This run uses the ASAP7 PDK with modified .lib files. The gates' delay, capacitance and power values were changed, so the results differ from those of the original ASAP7. The other PDK files (.lef, .gds, wire RC) are unchanged.

### config.mk
export PLATFORM = asap7
export DESIGN_NAME = fp_mul_seq
export DESIGN_NICKNAME = d
export VERILOG_FILES = /design/src/rtl/fp_mul_pkg.sv /design/src/rtl/fp_mul_booth_step.sv /design/src/rtl/fp_mul_seq.sv
export SDC_FILE = /design/constraint.sdc
export NUM_CORES = 1
export LEC_CHECK = 0
export BC_NLDM_LIB_FILES = /design/modified/asap7sc7p5t_AO_RVT_FF_nldm_211120.lib /design/modified/asap7sc7p5t_INVBUF_RVT_FF_nldm_220122.lib /design/modified/asap7sc7p5t_OA_RVT_FF_nldm_211120.lib /design/modified/asap7sc7p5t_SIMPLE_RVT_FF_nldm_211120.lib /design/modified/asap7sc7p5t_SEQ_RVT_FF_nldm_220123.lib
export BUFFER_PORTS_ARGS = -buffer_cell BUFx2_ASAP7_75t_R
export CAP_MARGIN = 20
export CORE_MARGIN = 1
export CORE_UTILIZATION = 63
export CORNER = BC
export CTS_BUF_LIST = BUFx8_ASAP7_75t_R
export CTS_CLUSTER_SIZE = 14
export DETAILED_ROUTE_END_ITERATION = 6
export GPL_TIMING_DRIVEN = 0
export PLACE_DENSITY = 0.89
export RECOVER_POWER = 25
export SLEW_MARGIN = 20
export SYNTH_ARGS = -nofsm -noshare
export SYNTH_HDL_FRONTEND = slang
export SYNTH_SLANG_ARGS = --single-unit
export TNS_END_PERCENT = 50
### constraint.sdc
# times in ps, capacitances in fF
create_clock -name clk -period 400 [get_ports clk]
set_clock_uncertainty 10 [all_clocks]
set_input_delay 20 -clock clk [delete_from_list [all_inputs] [get_ports clk]]
set_output_delay 20 -clock clk [all_outputs]
set_load 1 [all_outputs]
### src/rtl/fp_mul_pkg.sv
// Shared types, flag positions and format helpers for the sequential FP multiplier.
package fp_mul_pkg;

  typedef enum logic [1:0] {
    S_IDLE = 2'd0,
    S_MUL  = 2'd1,
    S_NORM = 2'd2,
    S_DONE = 2'd3
  } state_t;

  // Operand class captured at accept; decides whether the datapath result is used.
  typedef enum logic [1:0] {
    SPC_NONE = 2'd0,
    SPC_NAN  = 2'd1,
    SPC_INF  = 2'd2,
    SPC_ZERO = 2'd3
  } spc_t;

  localparam int FLAG_NV = 3;
  localparam int FLAG_OF = 2;
  localparam int FLAG_UF = 1;
  localparam int FLAG_NX = 0;

  localparam logic RND_RNE   = 1'b0;
  localparam logic RND_TRUNC = 1'b1;

  function automatic int fp_bias(int exp_w);
    return (1 << (exp_w - 1)) - 1;
  endfunction

  function automatic logic [63:0] fp_canon_nan(int exp_w, int man_w);
    return (((64'd1 << exp_w) - 64'd1) << man_w) | (64'd1 << (man_w - 1));
  endfunction

endpackage

### src/rtl/fp_mul_booth_step.sv
// One radix-4 Booth digit: recode a 3-bit window into 0/+-A/+-2A and accumulate.
module fp_mul_booth_step #(
  parameter int PW = 18
) (
  input  logic [2:0]    win,
  input  logic [PW-1:0] mcand,
  input  logic [PW-1:0] acc_in,
  output logic [PW-1:0] acc_out
);

  logic [PW-1:0] pp;

  // Arithmetic is modulo 2^PW; the final product is non-negative and narrower.
  always_comb begin
    pp = '0;
    unique case (win)
      3'b001, 3'b010: pp = mcand;
      3'b011:         pp = mcand << 1;
      3'b100:         pp = -(mcand << 1);
      3'b101, 3'b110: pp = -mcand;
      default:        pp = '0;
    endcase
    acc_out = acc_in + pp;
  end

endmodule

### src/rtl/fp_mul_seq.sv
// Sequential floating-point multiplier: iterative Booth multiply, then normalise and round.
// Handshake: a transfer happens on a rising edge where valid && ready; in_ready only in IDLE, out_valid only in DONE.
module fp_mul_seq
  import fp_mul_pkg::*;
#(
  parameter int EXP_W = 8,
  parameter int MAN_W = 7,
  localparam int W = 1 + EXP_W + MAN_W
) (
  input  logic         clk,
  input  logic         rst_n,
  input  logic         in_valid,
  output logic         in_ready,
  input  logic [W-1:0] in_a,
  input  logic [W-1:0] in_b,
  input  logic         rnd_mode,
  output logic         out_valid,
  input  logic         out_ready,
  output logic [W-1:0] out_result,
  output logic [3:0]   out_flags
);

  localparam int N       = MAN_W + 1;
  localparam int MUL_CYC = (MAN_W + 3) / 2;
  localparam int MW      = 2 * MUL_CYC;
  localparam int PW      = N + MW;
  localparam int EW      = EXP_W + 2;
  localparam int CW      = $clog2(MUL_CYC + 1);
  localparam logic signed [EW-1:0] BIAS_E = EW'(fp_bias(EXP_W));
  localparam logic signed [EW-1:0] EMAX_E = EW'((1 << EXP_W) - 1);
  localparam logic signed [EW-1:0] ZERO_E = '0;
  localparam logic [W-1:0] NAN_WORD = W'(fp_canon_nan(EXP_W, MAN_W));

  state_t                 state;
  logic [CW-1:0]          cnt;
  logic                   sgn;
  logic signed [EW-1:0]   exp_r;
  spc_t                   spc;
  logic                   rm;
  logic [PW-1:0]          mcand, acc, acc_next;
  logic [MW-1:0]          mplier;
  logic                   prev;

  logic [EXP_W-1:0]       ea, eb;
  logic [MAN_W-1:0]       fa, fb;
  logic                   nan_a, nan_b, inf_a, inf_b, zero_a, zero_b;
  spc_t                   spc_in;
  logic signed [EW-1:0]   exp_in;

  assign ea = in_a[W-2 -: EXP_W];
  assign eb = in_b[W-2 -: EXP_W];
  assign fa = in_a[MAN_W-1:0];
  assign fb = in_b[MAN_W-1:0];

  // Exponent 0 covers both zero and denormal, which are flushed to zero.
  always_comb begin
    nan_a  = (&ea) && (|fa);
    nan_b  = (&eb) && (|fb);
    inf_a  = (&ea) && !(|fa);
    inf_b  = (&eb) && !(|fb);
    zero_a = !(|ea);
    zero_b = !(|eb);
    spc_in = SPC_NONE;
    if (nan_a || nan_b || (inf_a && zero_b) || (inf_b && zero_a)) spc_in = SPC_NAN;
    else if (inf_a || inf_b)                                       spc_in = SPC_INF;
    else if (zero_a || zero_b)                                     spc_in = SPC_ZERO;
    exp_in = $signed({2'b00, ea}) + $signed({2'b00, eb}) - BIAS_E;
  end

  fp_mul_booth_step #(.PW(PW)) u_step (
    .win     ({mplier[1:0], prev}),
    .mcand   (mcand),
    .acc_in  (acc),
    .acc_out (acc_next)
  );

  logic [2*N-1:0]       p, pn;
  logic                 msb, guard, sticky, up;
  logic [MAN_W-1:0]     frac;
  logic [MAN_W:0]       fr;
  logic signed [EW-1:0] e2;
  logic [W-1:0]         res_n;
  logic [3:0]           flg_n;

  // Left-align the product so the hidden bit sits at the top of pn either way.
  always_comb begin
    p      = acc[2*N-1:0];
    msb    = p[2*N-1];
    pn     = msb ? p : (p << 1);
    frac   = pn[2*N-2 -: MAN_W];
    guard  = pn[2*N-2-MAN_W];
    sticky = |pn[2*N-3-MAN_W:0];
    up     = (rm == RND_RNE) && guard && (sticky || frac[0]);
    fr     = {1'b0, frac} + {{MAN_W{1'b0}}, up};
    e2     = exp_r + $signed({{(EW-1){1'b0}}, msb}) + $signed({{(EW-1){1'b0}}, fr[MAN_W]});
    res_n  = {sgn, e2[EXP_W-1:0], fr[MAN_W-1:0]};
    flg_n  = '0;
    flg_n[FLAG_NX] = guard || sticky;
    if (e2 >= EMAX_E) begin
      res_n = {sgn, {EXP_W{1'b1}}, {MAN_W{1'b0}}};
      flg_n[FLAG_OF] = 1'b1;
      flg_n[FLAG_NX] = 1'b1;
    end else if (e2 <= ZERO_E) begin
      res_n = {sgn, {(W-1){1'b0}}};
      flg_n[FLAG_UF] = 1'b1;
      flg_n[FLAG_NX] = 1'b1;
    end
    case (spc)
      SPC_NAN: begin
        res_n = NAN_WORD;
        flg_n = '0;
        flg_n[FLAG_NV] = 1'b1;
      end
      SPC_INF: begin
        res_n = {sgn, {EXP_W{1'b1}}, {MAN_W{1'b0}}};
        flg_n = '0;
      end
      SPC_ZERO: begin
        res_n = {sgn, {(W-1){1'b0}}};
        flg_n = '0;
      end
      default: ;
    endcase
  end

  logic unused_ok;
  assign unused_ok = ^{acc[PW-1:2*N], pn[2*N-1]};

  always_ff @(posedge clk or negedge rst_n) begin
    if (!rst_n) begin
      state      <= S_IDLE;
      in_ready   <= 1'b1;
      out_valid  <= 1'b0;
      out_result <= '0;
      out_flags  <= '0;
      cnt        <= '0;
      sgn        <= 1'b0;
      exp_r      <= '0;
      spc        <= SPC_NONE;
      rm         <= 1'b0;
      mcand      <= '0;
      mplier     <= '0;
      prev       <= 1'b0;
      acc        <= '0;
    end else begin
      case (state)
        S_IDLE: if (in_valid) begin
          state    <= S_MUL;
          in_ready <= 1'b0;
          sgn      <= in_a[W-1] ^ in_b[W-1];
          exp_r    <= exp_in;
          spc      <= spc_in;
          rm       <= rnd_mode;
          mcand    <= {{(PW-N){1'b0}}, 1'b1, fa};
          mplier   <= {{(MW-N){1'b0}}, 1'b1, fb};
          prev     <= 1'b0;
          acc      <= '0;
          cnt      <= '0;
        end
        S_MUL: begin
          acc    <= acc_next;
          mcand  <= mcand << 2;
          mplier <= mplier >> 2;
          prev   <= mplier[1];
          cnt    <= cnt + CW'(1);
          if (cnt == CW'(MUL_CYC - 1)) state <= S_NORM;
        end
        S_NORM: begin
          out_result <= res_n;
          out_flags  <= flg_n;
          out_valid  <= 1'b1;
          state      <= S_DONE;
        end
        S_DONE: if (out_ready) begin
          out_valid <= 1'b0;
          in_ready  <= 1'b1;
          state     <= S_IDLE;
        end
        default: state <= S_IDLE;
      endcase
    end
  end

endmodule
### asap7_excerpts/config.mk
# Some lines of asap7/config.mk
# A value set with ?= is a default, which the design's own settings replace.
export DONT_USE_CELLS          = *x1p*_ASAP7* *xp*_ASAP7*
export DONT_USE_CELLS          += SDF* ICG*
export PLACE_DENSITY ?= 0.60
export MIN_ROUTING_LAYER       ?= M2
export MIN_CLK_ROUTING_LAYER   ?= M4
export MAX_ROUTING_LAYER       ?= M7
### asap7_excerpts/tech.lef
# Some lines of asap7/lef/asap7_tech_1x_201209.lef
LAYER M2
  TYPE ROUTING ;
  DIRECTION HORIZONTAL ;
  WIDTH 0.018 ;
  PITCH 0.045 0.036 ;
END M2
LAYER M3
  TYPE ROUTING ;
  DIRECTION VERTICAL ;
  PITCH 0.036 ;
  WIDTH 0.018 ;
END M3
LAYER M4
  TYPE ROUTING ;
  DIRECTION HORIZONTAL ;
  PITCH 0.048 ;
  WIDTH 0.024 ;
END M4
LAYER M5
  TYPE ROUTING ;
  DIRECTION VERTICAL ;
  PITCH 0.048 ;
  WIDTH 0.024 ;
END M5
LAYER M6
  TYPE ROUTING ;
  DIRECTION HORIZONTAL ;
  PITCH 0.064 ;
  WIDTH 0.032 ;
END M6
LAYER M7
  TYPE ROUTING ;
  DIRECTION VERTICAL ;
  PITCH 0.064 ;
  WIDTH 0.032 ;
  TYPE ROUTING ;
  DIRECTION VERTICAL ;
END M7
# Some lines of asap7/lef/asap7sc7p5t_28_R_1x_220121a.lef
SITE asap7sc7p5t
  CLASS CORE ;
  SIZE 0.054 BY 0.270 ;
END asap7sc7p5t
### asap7_excerpts/setRC.tcl
# Some lines of asap7/setRC.tcl
# Resistance in kohm and capacitance in fF, per um of wire. Final timing uses extracted values instead.
set_layer_rc -layer M2 -resistance 4.62311E-02 -capacitance 1.84542E-01
set_layer_rc -layer M3 -resistance 3.63251E-02 -capacitance 1.53955E-01
set_layer_rc -layer M4 -resistance 2.03083E-02 -capacitance 1.89434E-01
set_layer_rc -layer M5 -resistance 1.93005E-02 -capacitance 1.71593E-01
set_layer_rc -layer M6 -resistance 1.18619E-02 -capacitance 1.76146E-01
set_layer_rc -layer M7 -resistance 1.25311E-02 -capacitance 1.47030E-01
set_wire_rc -signal -resistance 3.23151E-02 -capacitance 1.73323E-01
set_wire_rc -clock -resistance 5.13971E-02 -capacitance 1.44549E-01
### asap7_excerpts/modified/cells.lib
/* modified .lib: these are not the original PDK's values */
/* Excerpt of the modified library that the flow read. It holds, for a selection of cell families,
   the type with the most instances after synthesis of the first run. Some cells of the worst setup
   path after synthesis of the first run are included. Delay tables are given for some arcs of that
   path, cut to the rows and columns near its slews and loads. Where several tables fit an arc's
   edges, the slowest sets its delay; tables that set no delay on this path are left out. The other
   tables are samples, cut to their first index points. Units and nominal conditions, the same in
   each file, are given once. Everything else is left out. */
/* /design/modified/asap7sc7p5t_AO_RVT_FF_nldm_211120.lib (modified) */
library (asap7sc7p5t_AO_RVT_FF_nldm_211120) {
  delay_model : table_lookup;
  capacitive_load_unit (1,ff);
  leakage_power_unit : "1pW";
  time_unit : "1ps";
  voltage_unit : "1V";
  nom_voltage : 0.77;
  lu_table_template (delay_template_7x7_x1) {
    variable_1 : input_net_transition;
    variable_2 : total_output_net_capacitance;
  }
  power_lut_template (power_template_7x7_x1) {
    variable_1 : input_transition_time;
    variable_2 : total_output_net_capacitance;
  }
  cell (AO21x1_ASAP7_75t_R) {
    area : 0.08748;
    leakage_power () {
      value : 41.8277;
    }
    pin (Y) {
      direction : output;
      function : "(A1 * A2) + (B)";
      timing () {
        related_pin : "A1";
        timing_sense : positive_unate;
        timing_type : combinational;
        cell_rise (delay_template_7x7_x1) {
          index_1 ("5, 10, 20");
          index_2 ("0.72, 1.44, 2.88");
          values ( \
            "7.26024, 8.5996, 10.9986", \
            "7.7772, 9.11875, 11.5146", \
            "8.63312, 9.9992, 12.4205" \
          );
        }
      }
      internal_power () {
        related_pin : "B";
        when : "(!A1 * !A2)";
        rise_power (power_template_7x7_x1) {
          index_1 ("5, 10");
          index_2 ("0.72, 1.44, 2.88");
          values ( \
            "0.138265, 0.14477, 0.150411", \
            "0.131626, 0.136978, 0.142817" \
          );
        }
      }
    }
    pin (A1) {
      direction : input;
      capacitance : 0.607608;
      rise_capacitance : 0.607608;
      fall_capacitance : 0.599365;
    }
    pin (A2) {
      direction : input;
      capacitance : 0.62149;
      rise_capacitance : 0.62149;
      fall_capacitance : 0.621321;
    }
    pin (B) {
      direction : input;
      capacitance : 0.621774;
      rise_capacitance : 0.614282;
      fall_capacitance : 0.621774;
    }
  }
}
/* /design/modified/asap7sc7p5t_INVBUF_RVT_FF_nldm_220122.lib (modified) */
library (asap7sc7p5t_INVBUF_RVT_FF_nldm_211120) {
  lu_table_template (delay_template_7x7_x1) {
    variable_1 : input_net_transition;
    variable_2 : total_output_net_capacitance;
  }
  cell (BUFx2_ASAP7_75t_R) {
    area : 0.0729;
    leakage_power () {
      value : 40.0102;
    }
    pin (Y) {
      direction : output;
      function : "A";
      timing () {
        related_pin : "A";
        timing_sense : positive_unate;
        timing_type : combinational;
        cell_fall (delay_template_7x7_x1) {
          index_1 ("5, 10, 20");
          index_2 ("1.44, 2.88, 5.76, 11.52");
          values ( \
            "8.03706, 9.3633, 11.6526, 15.8178", \
            "9.0198, 10.3471, 12.6188, 16.7827", \
            "10.8952, 12.2276, 14.501, 18.6396" \
          );
        }
      }
    }
    pin (A) {
      direction : input;
      capacitance : 0.450093;
      rise_capacitance : 0.450093;
      fall_capacitance : 0.449831;
    }
  }
  cell (INVx1_ASAP7_75t_R) {
    area : 0.04374;
    leakage_power () {
      value : 23.4837;
    }
    pin (Y) {
      direction : output;
      function : "!A";
      timing () {
        related_pin : "A";
        timing_sense : negative_unate;
        timing_type : combinational;
        cell_rise (delay_template_7x7_x1) {
          index_1 ("5, 10");
          index_2 ("0.72, 1.44, 2.88");
          values ( \
            "2.93439, 4.05016, 6.235", \
            "3.76945, 5.00027, 7.17527" \
          );
        }
      }
    }
    pin (A) {
      direction : input;
      capacitance : 0.656367;
      rise_capacitance : 0.656331;
      fall_capacitance : 0.656367;
    }
  }
}
/* /design/modified/asap7sc7p5t_OA_RVT_FF_nldm_211120.lib (modified) */
library (asap7sc7p5t_OA_RVT_FF_nldm_211120) {
  lu_table_template (delay_template_7x7_x1) {
    variable_1 : input_net_transition;
    variable_2 : total_output_net_capacitance;
  }
  cell (OA21x2_ASAP7_75t_R) {
    area : 0.10206;
    leakage_power () {
      value : 60.3804;
    }
    pin (Y) {
      direction : output;
      function : "(A1 * B) + (A2 * B)";
    }
    pin (A1) {
      direction : input;
      capacitance : 0.476135;
      rise_capacitance : 0.469792;
      fall_capacitance : 0.476135;
    }
    pin (A2) {
      direction : input;
      capacitance : 0.499337;
      rise_capacitance : 0.499337;
      fall_capacitance : 0.499284;
    }
    pin (B) {
      direction : input;
      capacitance : 0.489967;
      rise_capacitance : 0.489967;
      fall_capacitance : 0.484524;
    }
  }
  cell (OAI21x1_ASAP7_75t_R) {
    area : 0.11664;
    pin (Y) {
      direction : output;
      function : "(!A1 * !A2) + (!B)";
      timing () {
        related_pin : "B";
        timing_sense : negative_unate;
        timing_type : combinational;
        when : "(!A1 * A2)";
        cell_rise (delay_template_7x7_x1) {
          index_1 ("10, 20");
          index_2 ("0.72, 1.44");
          values ( \
            "3.75073, 4.60037", \
            "4.88099, 6.03664" \
          );
        }
      }
    }
    pin (A1) {
      direction : input;
      capacitance : 0.954192;
      rise_capacitance : 0.954192;
      fall_capacitance : 0.943188;
    }
    pin (A2) {
      direction : input;
      capacitance : 0.830768;
      rise_capacitance : 0.82976;
      fall_capacitance : 0.830768;
    }
    pin (B) {
      direction : input;
      capacitance : 1.06175;
      rise_capacitance : 1.06127;
      fall_capacitance : 1.06175;
    }
  }
}
/* /design/modified/asap7sc7p5t_SIMPLE_RVT_FF_nldm_211120.lib (modified) */
library (asap7sc7p5t_SIMPLE_RVT_FF_nldm_250407) {
  lu_table_template (delay_template_7x7) {
    variable_1 : input_net_transition;
    variable_2 : total_output_net_capacitance;
  }
  power_lut_template (power_template_7x7) {
    variable_1 : input_transition_time;
    variable_2 : total_output_net_capacitance;
  }
  cell (AND2x2_ASAP7_75t_R) {
    area : 0.08748;
    cell_leakage_power : 38.3836;
    leakage_power () {
      value : 38.3836;
    }
    pin (Y) {
      direction : output;
      function : "(A * B)";
      timing () {
        related_pin : "A";
        timing_sense : positive_unate;
        timing_type : combinational;
        cell_fall (delay_template_7x7) {
          index_1 ("5, 10, 20");
          index_2 ("1.44, 2.88");
          values ( \
            "12.5706, 14.4883", \
            "14.0163, 15.9342", \
            "16.8433, 18.7621" \
          );
        }
      }
    }
    pin (A) {
      direction : input;
      capacitance : 0.554216;
      rise_capacitance : 0.554216;
      fall_capacitance : 0.543151;
    }
    pin (B) {
      direction : input;
      capacitance : 0.565471;
      rise_capacitance : 0.564616;
      fall_capacitance : 0.565471;
    }
  }
  cell (FAx1_ASAP7_75t_R) {
    area : 0.20412;
    pin (CON) {
      direction : output;
      function : "(!A * !B) + (!A * !CI) + (!B * !CI)";
      timing () {
        related_pin : "CI";
        timing_sense : negative_unate;
        timing_type : combinational;
        when : "(A * !B)";
        cell_fall (delay_template_7x7) {
          index_1 ("5, 10, 20");
          index_2 ("0.72, 1.44, 2.88");
          values ( \
            "8.02212, 10.2415, 14.5845", \
            "9.08018, 11.3168, 15.6804", \
            "11.202, 13.5093, 17.8848" \
          );
        }
      }
    }
    pin (SN) {
      direction : output;
      function : "(A * B * !CI) + (A * !B * CI) + (!A * B * CI) + (!A * !B * !CI)";
    }
    pin (A) {
      direction : input;
      capacitance : 1.69592;
      rise_capacitance : 1.69592;
      fall_capacitance : 1.69436;
    }
    pin (B) {
      direction : input;
      capacitance : 1.86084;
      rise_capacitance : 1.85813;
      fall_capacitance : 1.86084;
    }
    pin (CI) {
      direction : input;
      capacitance : 1.37057;
      rise_capacitance : 1.3687;
      fall_capacitance : 1.37057;
    }
  }
  cell (MAJx2_ASAP7_75t_R) {
    area : 0.13122;
    cell_leakage_power : 103.259;
    leakage_power () {
      value : 103.259;
    }
    pin (Y) {
      direction : output;
      function : "(A * B) + (A * C) + (B * C)";
    }
    pin (A) {
      direction : input;
      capacitance : 0.547874;
      rise_capacitance : 0.547874;
      fall_capacitance : 0.54762;
    }
    pin (B) {
      direction : input;
      capacitance : 1.03808;
      rise_capacitance : 1.02891;
      fall_capacitance : 1.03808;
    }
    pin (C) {
      direction : input;
      capacitance : 0.89396;
      rise_capacitance : 0.891843;
      fall_capacitance : 0.89396;
    }
  }
  cell (NAND2x1_ASAP7_75t_R) {
    area : 0.08748;
    cell_leakage_power : 30.6696;
    leakage_power () {
      value : 30.6696;
    }
    pin (Y) {
      direction : output;
      function : "(!A) + (!B)";
      timing () {
        related_pin : "A";
        timing_sense : negative_unate;
        timing_type : combinational;
        cell_rise (delay_template_7x7) {
          index_1 ("5, 10");
          index_2 ("0.72, 1.44");
          values ( \
            "6.35905, 8.0009", \
            "7.70306, 9.35472" \
          );
        }
      }
    }
    pin (A) {
      direction : input;
      capacitance : 0.820025;
      rise_capacitance : 0.820025;
      fall_capacitance : 0.794436;
    }
    pin (B) {
      direction : input;
      capacitance : 0.821218;
      rise_capacitance : 0.819994;
      fall_capacitance : 0.821218;
    }
  }
  cell (NOR2x1_ASAP7_75t_R) {
    area : 0.08748;
    cell_leakage_power : 32.5698;
    leakage_power () {
      value : 32.5698;
    }
    pin (Y) {
      direction : output;
      function : "(!A * !B)";
      timing () {
        related_pin : "A";
        timing_sense : negative_unate;
        timing_type : combinational;
        cell_rise (delay_template_7x7) {
          index_1 ("5, 10");
          index_2 ("0.72, 1.44, 2.88");
          values ( \
            "5.83477, 7.45926, 10.6366", \
            "6.88282, 8.55916, 11.7524" \
          );
        }
      }
    }
    pin (A) {
      direction : input;
      capacitance : 1.1766;
      rise_capacitance : 1.13697;
      fall_capacitance : 1.1766;
    }
    pin (B) {
      direction : input;
      capacitance : 1.19253;
      rise_capacitance : 1.19253;
      fall_capacitance : 1.19041;
    }
  }
  cell (OR2x2_ASAP7_75t_R) {
    area : 0.08748;
    pin (Y) {
      direction : output;
      function : "(A) + (B)";
      timing () {
        related_pin : "A";
        timing_sense : positive_unate;
        timing_type : combinational;
        cell_fall (delay_template_7x7) {
          index_1 ("5, 10");
          index_2 ("1.44, 2.88");
          values ( \
            "10.9693, 12.591", \
            "11.752, 13.3724" \
          );
        }
      }
    }
    pin (A) {
      direction : input;
      capacitance : 0.608566;
      rise_capacitance : 0.595202;
      fall_capacitance : 0.608566;
    }
    pin (B) {
      direction : input;
      capacitance : 0.606365;
      rise_capacitance : 0.606365;
      fall_capacitance : 0.605759;
    }
  }
  cell (OR3x1_ASAP7_75t_R) {
    area : 0.08748;
    cell_leakage_power : 39.3156;
    leakage_power () {
      value : 39.3156;
    }
    pin (Y) {
      direction : output;
      function : "(A) + (B) + (C)";
    }
    pin (A) {
      direction : input;
      capacitance : 0.692917;
      rise_capacitance : 0.692917;
      fall_capacitance : 0.691615;
    }
    pin (B) {
      direction : input;
      capacitance : 0.649978;
      rise_capacitance : 0.637548;
      fall_capacitance : 0.649978;
    }
    pin (C) {
      direction : input;
      capacitance : 0.685044;
      rise_capacitance : 0.671153;
      fall_capacitance : 0.685044;
    }
  }
  cell (TIEHIx1_ASAP7_75t_R) {
    area : 0.04374;
    cell_leakage_power : 0.441071;
    leakage_power () {
      value : 0.441071;
    }
    pin (H) {
      direction : output;
      function : "1";
    }
  }
  cell (XNOR2x2_ASAP7_75t_R) {
    area : 0.16038;
    cell_leakage_power : 92.619;
    leakage_power () {
      value : 92.619;
    }
    pin (Y) {
      direction : output;
      function : "(A * B) + (!A * !B)";
      internal_power () {
        related_pin : "B";
        rise_power (power_template_7x7) {
          index_1 ("5, 10");
          index_2 ("1.44, 2.88, 5.76");
          values ( \
            "1.98595, 2.01729, 2.04389", \
            "1.96698, 1.99645, 2.02467" \
          );
        }
      }
    }
    pin (A) {
      direction : input;
      capacitance : 1.09306;
      rise_capacitance : 1.08659;
      fall_capacitance : 1.09306;
    }
    pin (B) {
      direction : input;
      capacitance : 1.02448;
      rise_capacitance : 1.02448;
      fall_capacitance : 0.927399;
    }
  }
  cell (XOR2x2_ASAP7_75t_R) {
    area : 0.16038;
    pin (Y) {
      direction : output;
      function : "(A * !B) + (!A * B)";
      timing () {
        related_pin : "B";
        timing_sense : positive_unate;
        timing_type : combinational;
        when : "!A";
        cell_fall (delay_template_7x7) {
          index_1 ("10, 20");
          index_2 ("1.44, 2.88");
          values ( \
            "12.9765, 14.6506", \
            "14.4904, 16.1632" \
          );
        }
      }
    }
    pin (A) {
      direction : input;
      capacitance : 1.00578;
      rise_capacitance : 0.927906;
      fall_capacitance : 1.00578;
    }
    pin (B) {
      direction : input;
      capacitance : 1.09256;
      rise_capacitance : 1.09256;
      fall_capacitance : 1.08595;
    }
  }
}
/* /design/modified/asap7sc7p5t_SEQ_RVT_FF_nldm_220123.lib (modified) */
library (asap7sc7p5t_SEQ_RVT_FF_nldm_220123) {
  lu_table_template (delay_template_7x7) {
    variable_1 : input_net_transition;
    variable_2 : total_output_net_capacitance;
  }
  power_lut_template (passive_power_template_7x1) {
    variable_1 : input_transition_time;
  }
  cell (DFFASRHQNx1_ASAP7_75t_R) {
    area : 0.37908;
    leakage_power () {
      value : 108.682;
    }
    pin (QN) {
      direction : output;
      function : "IQN";
      timing () {
        related_pin : "CLK";
        timing_sense : non_unate;
        timing_type : rising_edge;
        cell_fall (delay_template_7x7) {
          index_1 ("5, 10");
          index_2 ("0.72, 1.44, 2.88");
          values ( \
            "31.4093, 34.779, 40.2107", \
            "32.727, 36.101, 41.5333" \
          );
        }
      }
    }
    pin (CLK) {
      direction : input;
      capacitance : 0.477994;
      rise_capacitance : 0.477994;
      fall_capacitance : 0.47781;
      internal_power () {
        when : "(!D * !RESETN * !SETN * !QN)";
        rise_power (passive_power_template_7x1) {
          index_1 ("5, 10, 20");
          values ( \
            "0.377985, 0.372516, 0.367218" \
          );
        }
      }
    }
    pin (D) {
      direction : input;
      capacitance : 0.592258;
      rise_capacitance : 0.592258;
      fall_capacitance : 0.589485;
    }
    pin (RESETN) {
      direction : input;
      capacitance : 0.762764;
      rise_capacitance : 0.762764;
      fall_capacitance : 0.760288;
    }
    pin (SETN) {
      direction : input;
      capacitance : 1.10624;
      rise_capacitance : 1.104;
      fall_capacitance : 1.10624;
    }
    ff (IQN,IQNN) {
      clear : "!SETN";
      clocked_on : "CLK";
      next_state : "!D";
      preset : "!RESETN";
    }
  }
}
# results with the modified .lib
## Word-level counts from Yosys, hierarchy flattened

Index checks and enable logic that the tools add are counted.

- Add/sub/neg operators: 9
- $lt $le $gt $ge: 2
- Equal/unequal tests: 16
- Mux-type cells: 31
- Bitwise operators: 2
- Reduce and logical (&&, ||, !) cells: 38

Operators with widths:

| operator | number |
|---|---|
| case mux 18 bit (2 select lines) | 2 |
| case mux 18 bit (4 select lines) | 1 |
| case mux 16 bit (3 select lines) | 1 |
| two-way mux 15 bit | 3 |
| two-way mux 18 bit | 2 |
| negator 18 bit | 2 |
| OR reduction 7 bit | 3 |
| adder 10 x 2 -> 10 bit | 2 |
| case mux 10 bit (2 select lines) | 1 |
| adder 18 bit | 1 |
| AND reduction 8 bit | 2 |
| OR reduction 8 bit | 2 |
| two-way mux 2 bit | 7 |
| equality test 3 bit (second input constant) | 4 |
| greater-or-equal comparator 10 x 9 -> 1 bit (second input constant) | 1 |
| less-or-equal comparator 10 x 1 -> 1 bit (second input constant) | 1 |
| two-way mux 10 bit | 1 |
| subtractor 9 x 7 -> 10 bit (second input constant) | 1 |
| adder 8 x 8 -> 9 bit | 1 |
| adder 7 x 1 -> 8 bit | 1 |
| equality test 2 bit (second input constant) | 4 |
| logical AND 1 bit | 8 |
| case mux 2 bit (4 select lines) | 1 |
| case mux 4 bit (2 select lines) | 1 |
| other kinds (18) | 45 |

- Flip-flop bits (word level): 88
- Input port bits: 37
- Output and inout bits: 22
- Word-level logic and storage cells: 112

## Longest topological paths before layout

Gate-level depths: netlist of the first run.

- Depth in word-level cells: 10
- Mapped depth: 19
- Gate-level depth less buffers: 17

## Modules after synthesis

From an unflattened synthesis of the first run, not the netlist that was laid out.

- Cell total of the unflattened synthesis: 823
- Area, all modules: 106.551 um2

By module, submodules not included:

| module | times used | cells each | area an instance (um2) | sequential area each (um2) |
|---|---|---|---|---|
| fp_mul_seq | 1 | 480 | 70.101 | 32.601 |
| fp_mul_booth_step | 1 | 343 | 36.450 | 0.000 |

## Worst setup path after synthesis of the first run

OpenSTA, ideal clock, no wires.

- Kind: reg2reg
- From: register acc[6]
- To: register out_result[7]
- Setup time: 12.4 ps
- Data arrival time: 298.9 ps
- Data required time: 377.6 ps
- Path slack: 78.7 ps
- Cell stages (with the launch flop): 20
- Buffers on the path: 3
- Period minus slack after synthesis: 321.3 ps
- Cells stage by stage: DFFASRHQNx1 > BUFx2 > AND2x2 > OR4x1 > OR4x1 > OR2x2 > INVx1 > AND4x1 > FAx1 > OR3x1 > OR3x1 > OR3x1 > OR3x1 > XOR2x2 > OR2x2 > BUFx2 > OA211x2 > BUFx2 > OAI21x1 > OA21x2

- Word-level cells in the longest chain between the ends: 10
- Elaborated cells on any way between the ends: 12
- Those cells by class: 2 x add/sub; 2 x order compare; 4 x mux; 4 x reduce/logical

RTL lines:

| element | line | RTL |
|---|---|---|
| from (decl) | fp_mul_seq.sv:40 | `logic [PW-1:0] mcand, acc, acc_next;` |
| from (signal assigned) | fp_mul_seq.sv:161 | `acc <= acc_next;` |
| two-way mux 15 bit * | fp_mul_seq.sv:89 | `pn = msb ? p : (p << 1);` |
| OR reduction 7 bit | fp_mul_seq.sv:92 | `sticky = \|pn[2*N-3-MAN_W:0];` |
| logical OR 1 bit | fp_mul_seq.sv:93 | `up = (rm == RND_RNE) && guard && (sticky \|\| frac[0]);` |
| logical AND 1 bit * | fp_mul_seq.sv:93 |  |
| adder 7 x 1 -> 8 bit * | fp_mul_seq.sv:94 | `fr = {1'b0, frac} + {{MAN_W{1'b0}}, up};` |
| adder 10 x 2 -> 10 bit * | fp_mul_seq.sv:95 | `e2 = exp_r + $signed({{(EW-1){1'b0}}, msb}) + $signed({{(EW-1){1'b0}}, fr[MAN_W]});` |
| less-or-equal comparator 10 x 1 -> 1 bit | fp_mul_seq.sv:103 | `end else if (e2 <= ZERO_E) begin` |
| two-way mux 15 bit | fp_mul_seq.sv:103 |  |
| two-way mux 15 bit * | fp_mul_seq.sv:99 | `if (e2 >= EMAX_E) begin` |
| case mux 16 bit (3 select lines) * | fp_mul_seq.sv:108 | `case (spc)` |
| to (signal assigned) | fp_mul_seq.sv:169 | `out_result <= res_n;` |
| to (decl) | fp_mul_seq.sv:19 | `output logic [W-1:0] out_result,` |

Every way passes the cells marked *; elsewhere a longest branch is shown, timed or not.
A chain may end at the register's enable or synchronous reset.

## Final worst setup path of the first run

- From: register acc[6]
- To: register out_result[8]

The elaborated chain is that of the path after synthesis.

## The excerpt's cells in the synthesized netlist of the first run

Instances and area:

| cell | number | area (um2) |
|---|---|---|
| INVx1 | 83 | 3.630 |
| DFFASRHQNx1 | 82 | 31.085 |
| AO21x1 | 63 | 5.511 |
| BUFx2 | 45 | 3.280 |
| NAND2x1 | 43 | 3.762 |
| XNOR2x2 | 35 | 5.613 |
| OA21x2 | 35 | 3.572 |
| NOR2x1 | 35 | 3.062 |
| AND2x2 | 30 | 2.624 |
| OR3x1 | 30 | 2.624 |
| OAI21x1 | 27 | 3.149 |
| OR2x2 | 24 | 2.100 |
| MAJx2 | 12 | 1.575 |
| XOR2x2 | 11 | 1.764 |
| FAx1 | 8 | 1.633 |
| TIEHIx1 | 1 | 0.044 |
| other types (35) | 213 | 26.798 |
| total | 777 | 101.827 |

## Cell delays on the worst setup path before layout of the first run

OpenSTA, ideal clock, no wires.

- Kind: reg2reg
- Launch clock arrival: 0.0 ps

Arcs:

| cell | pins | transitions | input transition (ps) | load (fF) | arc delay (ps) | arrival at the output (ps) |
|---|---|---|---|---|---|---|
| DFFASRHQNx1 | CLK -> QN | rise -> fall | 0.0 | 0.45 | 28.8 | 28.8 |
| BUFx2 | A -> Y | fall -> fall | 10.8 | 4.44 | 11.7 | 40.6 |
| AND2x2 | A -> Y | fall -> fall | 8.5 | 2.53 | 15.0 | 55.6 |
| OR4x1 | D -> Y | fall -> fall | 8.4 | 2.32 | 21.0 | 76.6 |
| OR4x1 | C -> Y | fall -> fall | 11.9 | 1.69 | 19.8 | 96.3 |
| OR2x2 | B -> Y | fall -> fall | 9.8 | 2.99 | 13.4 | 109.7 |
| INVx1 | A -> Y | fall -> rise | 7.8 | 1.22 | 4.2 | 113.9 |
| AND4x1 | B -> Y | rise -> rise | 5.5 | 1.37 | 19.6 | 133.5 |
| FAx1 | CI -> CON | rise -> fall | 12.2 | 2.72 | 15.7 | 149.2 |
| OR3x1 | C -> Y | fall -> fall | 25.4 | 2.77 | 19.5 | 168.7 |
| OR3x1 | C -> Y | fall -> fall | 12.3 | 4.17 | 20.6 | 189.3 |
| OR3x1 | C -> Y | fall -> fall | 16.6 | 1.61 | 16.4 | 205.7 |
| OR3x1 | C -> Y | fall -> fall | 8.6 | 2.23 | 16.7 | 222.3 |
| XOR2x2 | B -> Y | fall -> fall | 10.5 | 1.78 | 13.4 | 235.8 |
| OR2x2 | A -> Y | fall -> fall | 6.1 | 0.45 | 10.0 | 245.8 |
| BUFx2 | A -> Y | fall -> fall | 3.7 | 5.69 | 11.3 | 257.2 |
| OA211x2 | A1 -> Y | fall -> fall | 10.3 | 0.45 | 14.0 | 271.1 |
| BUFx2 | A -> Y | fall -> fall | 5.7 | 8.55 | 13.8 | 285.0 |
| OAI21x1 | B -> Y | fall -> rise | 14.4 | 0.49 | 3.9 | 288.9 |
| OA21x2 | B -> Y | rise -> rise | 8.8 | 0.59 | 10.0 | 298.9 |

- Data arrival time: 298.9 ps
- Data required time: 377.6 ps
- Path slack: 78.7 ps

# results with the modified .lib
==> results of run 1 <==
==> cells by family (layout without fill, tap and decap cells) <==
family,count (synthesis),count (layout),synth area share
XOR/XNOR,48,48,0.0759
AO/OA/AOI/OAI,246,246,0.281
adder cells (fa/ha/maj),20,20,0.0315
buffers and inverters,148,232,0.0925
AND/OR/NAND/NOR,232,232,0.214
other,1,82,0.000430
flip-flops,82,82,0.305
==> per-layer routing <==
layer,GRT usage,part of all wire
M7,0,0
M6,0,0
M5,0.0220,0.025
M4,0.0345,0.12
M3,0.237,0.50
M2,0.271,0.35
==> worst max-delay path, cell delays in order, from the launching register on <==
cell and delay (ps):
DFFASRHQNx1 31, BUFx2 12, AND2x2 16, OR4x1 22
OR4x1 20, OR2x2 14, INVx1 5, AND4x1 20
FAx1 18, OR3x1 20, OR3x1 21, OR3x1 17
OR3x1 17, XOR2x2 14, OR2x2 10, BUFx2 11
OA211x2 15, BUFx2 14, OAI21x1 4, OA21x2 10
==> power breakdown <==
group	total [mW]	switching, mW	internal [mW]
clock network	0.217	0.103	0.113
logic	2.87	1.24	1.64
registers	0.669	0.0836	0.586
==> flip-flops by register name, indices dropped and copies added, names as in the netlist <==
register and cells:
in_ready 1, rm 1, out_flags 4, exp_r 10, sgn 1, acc 16, out_valid 1, out_result 16
spc 2, cnt 3, mcand 16, prev 1, mplier 8, state 2
==> cell type report <==
type,count,area (um2),share of cell area
plain buffers,65,5.79,0.0503
clock buffers,9,1.57,0.0137
clock inverters,4,0.277,0.00241
inverters,83,3.63,0.0315
multi-input cells,546,61.3,0.532
flip-flops and latches,82,31.1,0.270
well taps,92,2.68,0.0233
tie cells,82,3.59,0.0312
repair buffers,71,5.18,0.0450
==> placed cells by master, fill, tap and decap left out, drive strengths merged, types with 12 or more instances in the layout <==
master,Yosys,final
AOI21,25,25
OR3,33,33
NOR2,35,35
NAND2,43,43
XNOR2,37,37
INV,83,87
OR4,14,14
OR2,25,25
MAJ,12,12
AND3,23,23
DFFASRHQN,82,82
BUF,65,145
OA21,35,35
AO32,17,17
TIEHI,1,82
OAI21,27,27
AND4,13,13
AO21,63,63
OA211,25,25
AND2,30,30
==> worst paths after layout <==
path,from,end,slack (ps),cells past startpoint
max,acc[6],out_result[8],57,19
min,rst_n,in_ready,0.5,3
max reg2reg,acc[6],out_result[8],57,19
min reg2reg,mplier[7],mplier[7],20,1
max in group asynchronous,rst_n,out_result[3],315,4
min in group clk,rnd_mode,rm,1,3
==> per-stage QoR <==
step	hold WS (ps)	cell area (um2)	power (mW)	utilization
final	0.544	115	3.76	0.733
after global routing	0.473	115	3.88	0.733
after CTS	1.06	115	3.75	0.735
after detailed placement	15.5	112	3.53	0.717
after global placement	16.8	112	3.50	0.715
after floorplan	-12.2	105	3.27	-
==> repair_timing <==
item,4_1_cts,5_1_grt
hold buffers,14,0
hold endpoints to repair,34,0
setup buffers,0,0
==> impl_metrics.py, run 1 <==
metrics = {
    "yosys": {
        "ys_top_cells_by_area": "DFFASRHQNx1, XNOR2x2, AO21x1",
        "yosys_warnings": 1,
        "synth_cells": 777,
        "synth_seq_cells": 82,
        "synth_commonest_cells": "INVx1, DFFASRHQNx1, AO21x1",
        "yosysMostFrequentCell": "INVx1",
        "yosysSeqAreaShare": 0.305,
        "yosys.area.top_type_share": 0.305,
        "syn_area_um2": 102,
        "synth_flop_cell": "DFFASRHQNx1",
        "avgSynthCellArea_um2": 0.131,
        "ys_async_sr_fraction": 1.00,
        "synth_cell_types": 51,
        "synth_top_area_cell": "DFFASRHQNx1",
    },
    "route": {
        "wl_m2_um": 708,
        "via_per_inst": 7.52,
        "drt_iter0_drc": 132,
        "drcViolationCount": 0,
        "postRouteAntennaNets": 0,
        "wl_per_cell_um": 1.94,
        "wl_m3_um": 1000,
        "wl_um": 2000,
        "drtPass1Iterations": 4,
        "route.vias.total": 7773,
        "wl_m4_um": 240,
    },
    "global_route": {
        "grt_overflow": 0,
        "grt_max_degree": 56,
        "grt_pass1_wl_um": 3270,
        "track_usage": 0.116,
        "first_global_vias": 6952,
    },
    "sta": {
        "max_freq_mhz": 2920,
        "fin_setup_tns_ps": 0,
        "setup_slack_ps": 57.4,
        "drv_slew": 0,
        "hold_violations": 0,
        "fin_crit_sh": 0.857,
        "final.min_clock_period_ps": 343,
        "tightest_slew_ps": 135,
        "rsz0062_at_grt": "no",
        "slew_headroom": 0.579,
        "final-setup-viol-count": 0,
    },
    "final_layout": {
        "fillers": 834,
        "final_cell_count_no_fill": 1034,
        "nets": 985,
        "area_growth_pct": 13.0,
        "diodes": 0,
        "drive_gt1_frac": 0.360,
    },
    "placement": {
        "portBuffers": 56,
        "hpwl_um": 1560,
        "dp_cells": 1007,
        "gp_congestion": 0.609,
        "place_worst_setup_slack_ps": 62.1,
    },
    "clock_tree": {
        "tritoncts": "built",
        "max-clock-path-buffers": 2,
        "clk_latency_ps": 25,
        "clock-sinks": 82,
        "clk_pin_slew_ps": 10,
        "root_buffer": "BUFx8",
        "cts_buffers": 9,
        "ctsResizeCount": 0,
        "htreeDepth": 3,
    },
    "floorplan": {
        "die_area_um2": 216,
        "ios": 59,
        "fp.dieH_um": 14.7,
        "row_count": 46,
        "core_area_um2": 157,
        "start_util": 0.649,
        "die_width_um": 14.7,
    },
    "flow_run": {
        "maxCapViolCount": 0,
    },
    "critical_path": {
        "worst_setup_path_end_kind": "flop",
        "cp.arrival_ps": 345,
        "critical_path_class": "flop to flop",
        "path_max_fanout": 8,
        "start_kind": "flop",
        "required_ps": 402,
    },
    "power_and_ir_drop": {
        "p_leak_nw": 34.0,
        "cellPowerDensity_nw_per_um2": 32700,
        "vdd_drop_max_mv": 9.74,
    },
    "outcome": {
        "outcome": "complete, no violations",
    },
    "min_path": {
        "hp-class": "primary input to async pin",
    },
}
Power figures use the tool's default switching activity.
==> inputs of run 2 (changes only) <==
--- a/config.mk
+++ b/config.mk
@@ -16,7 +16,6 @@
 export DETAILED_ROUTE_END_ITERATION = 6
 export GPL_TIMING_DRIVEN = 0
 export PLACE_DENSITY = 0.89
-export RECOVER_POWER = 25
 export SLEW_MARGIN = 20
 export SYNTH_ARGS = -nofsm -noshare
 export SYNTH_HDL_FRONTEND = slang
==> constraint.sdc (replaced) <==
# times in ps, capacitances in fF
create_clock -name clk -period 340 [get_ports clk]
set_clock_uncertainty 10 [all_clocks]
set_input_delay 17 -clock clk [delete_from_list [all_inputs] [get_ports clk]]
set_output_delay 17 -clock clk [all_outputs]
set_load 1 [all_outputs]
# results with the modified .lib
==> run 2 against run 1 <==
First-iteration DRC count did not move. Clock power rose by 17%. Sequential share of layout area fell by 0.39 points. Critical path depth is 1 lower. Register-to-register slack got worse by 49 ps. Non-clock buffer count is 19 higher. Maximum frequency rose by 3.4%. Largest cell class unchanged.
==> impl_metrics.py, run 2 (synthesis results as in run 1) <==
metrics = {
    "final_layout": {
        "drive_gt1_frac": 0.374,
        "largest_registers": "acc: 16 flops, mcand: 16 flops, out_result: 16 flops",
        "nets": 1004,
        "final_common_cell": "BUFx2",
        "area_growth_pct": 14.7,
        "diodes": 0,
        "final_cell_count_no_fill": 1053,
        "layout_common_cells": "BUFx2, INVx1, DFFASRHQNx1, TIEHIx1, AO21x1",
    },
    "floorplan": {
        "die_width_um": 14.7,
        "ios": 59,
        "fp.dieH_um": 14.7,
        "die_area_um2": 216,
        "core_area_um2": 157,
        "row_count": 46,
        "start_util": 0.649,
    },
    "critical_path": {
        "path_max_fanout": 8,
        "crit_path_top_delay_cell": "DFFASRHQNx1",
        "max_stage_delay_ps": 31,
        "required_ps": 342,
        "path_common_cell": "OR3x1",
        "crit_path_cell_trace": "BUFx2 -> AND2x2 -> OR4x1 -> OR4x1 -> OR2x2 -> INVx1 -> AND4x1 -> FAx1 -> OR3x1 -> OR3x2 -> OR3x1 -> OR3x1 -> XOR2x2 -> OR2x2 -> BUFx2 -> OA211x2 -> OAI21x1 -> OA21x2",
        "path_buf_inv": 3,
        "r2r_cells": 18,
        "critical_path_class": "flop to flop",
        "start_kind": "flop",
        "r2r_slack_ps": 8,
        "cp.arrival_ps": 334,
        "cpLargestDelayFamily": "simple AND/OR/NAND/NOR gates",
        "worst_setup_path_end_kind": "flop",
        "critical_path_cell_count": 18,
    },
    "global_route": {
        "track_usage": 0.118,
        "first_global_vias": 7044,
        "grt_pass1_wl_um": 3330,
        "grt_max_degree": 56,
        "grt_overflow": 0,
    },
    "placement": {
        "portBuffers": 56,
        "gp_congestion": 0.609,
        "hpwl_um": 1560,
        "dp_cells": 1007,
    },
    "sta": {
        "slew_headroom": 0.782,
        "max_freq_mhz": 3020,
        "tightest_slew_ps": 69.9,
        "final.min_clock_period_ps": 332,
        "drv_slew": 0,
        "hold_violations": 0,
        "final-setup-viol-count": 0,
        "fin_crit_sh": 0.975,
        "rsz0062_at_grt": "no",
        "fin_setup_tns_ps": 0,
    },
    "clock_tree": {
        "max-clock-path-buffers": 2,
        "clock-sinks": 82,
        "tritoncts": "built",
        "cts_buffers": 9,
        "htreeDepth": 3,
        "clk_latency_ps": 25,
        "clk_pin_slew_ps": 10,
        "root_buffer": "BUFx8",
    },
    "route": {
        "route.vias.total": 7980,
        "via_per_inst": 7.58,
        "wl_um": 2050,
        "drt_iter0_drc": 132,
        "drtPass1Iterations": 5,
        "postRouteAntennaNets": 0,
        "drcViolationCount": 0,
        "wl_per_cell_um": 1.95,
    },
    "outcome": {
        "outcome": "complete, no violations",
    },
    "flow_run": {
        "maxCapViolCount": 0,
    },
    "min_path": {
        "hp-class": "primary input to flop",
        "worst_hold_path.num_cells": 4,
    },
    "power_and_ir_drop": {
        "power.total_mw": 4.44,
        "p_leak_nw": 34.7,
        "vdd_drop_max_mv": 11.5,
        "cellPowerDensity_nw_per_um2": 38100,
    },
}
## run 2: timing repair
| action | CTS | global route |
|---|---|---|
| resized for setup | 0 | 1 |
| setup buffers | 1 | 2 |
| endpoints found under the setup margin | 4 | 5 |
| pin swaps | 1 | 2 |
| hold buffers | 30 | 1 |
| endpoints found under the hold margin | 47 | 1 |
## run 2: metal layers
layer  vias up  part of all wire  routed length, um  track usage
M7           -                 0                  0            0
M6           0                 0                  0            0
M5           2             0.022                 46       0.0212
M4          56              0.12                250       0.0345
M3         593              0.51               1040        0.244
M2        4342              0.35                716        0.276
M1        2987                 -                  -            -
## run 2: cell type report
cell class | count | area, um2
Sequential cell | 82 | 31.1
Tie cell | 82 | 3.59
Clock buffer | 9 | 1.57
Buffer | 64 | 5.72
Fill cell | 811 | 40.2
Tap cell | 92 | 2.68
Clock inverter | 4 | 0.277
Timing Repair Buffer | 91 | 6.93
Inverter | 83 | 3.63
Multi-Input combinational cell | 546 | 61.3
## run 2: path summary, 6_finish.rpt
check	start	to
max	acc[6]	out_result[8]
min	in_a[14]	exp_r[9]
max reg2reg	acc[6]	out_result[8]
min reg2reg	mplier[7]	mplier[7]
max in group asynchronous	rst_n	acc[15]
min in group asynchronous	rst_n	in_ready
## run 2: power breakdown
part | switching [mW] | leakage, nW | internal [mW] | total (mW)
combinational | 1.47 | 28.6 | 1.93 | 3.40
clock | 0.121 | 0.759 | 0.133 | 0.254
sequential | 0.0996 | 5.36 | 0.689 | 0.788
## run 2: worst min-delay path, cell delays in order
cell and delay [ps]:
BUFx2 9, OR4x1 8, BUFx2 7, OAI21x1 3
## run 2: stage by stage
step                setup slack, ps  instance area (um2)  hold slack [ps]  utilization
floorplan                      18.7                  105            -15.2            -
global placement               3.57                  112             13.8        0.715
detailed placement             2.06                  112             12.5        0.717
CTS                            4.49                  117           0.0623        0.743
global route                   2.32                  117            0.110        0.744
finish                         8.48                  117           0.0516        0.744
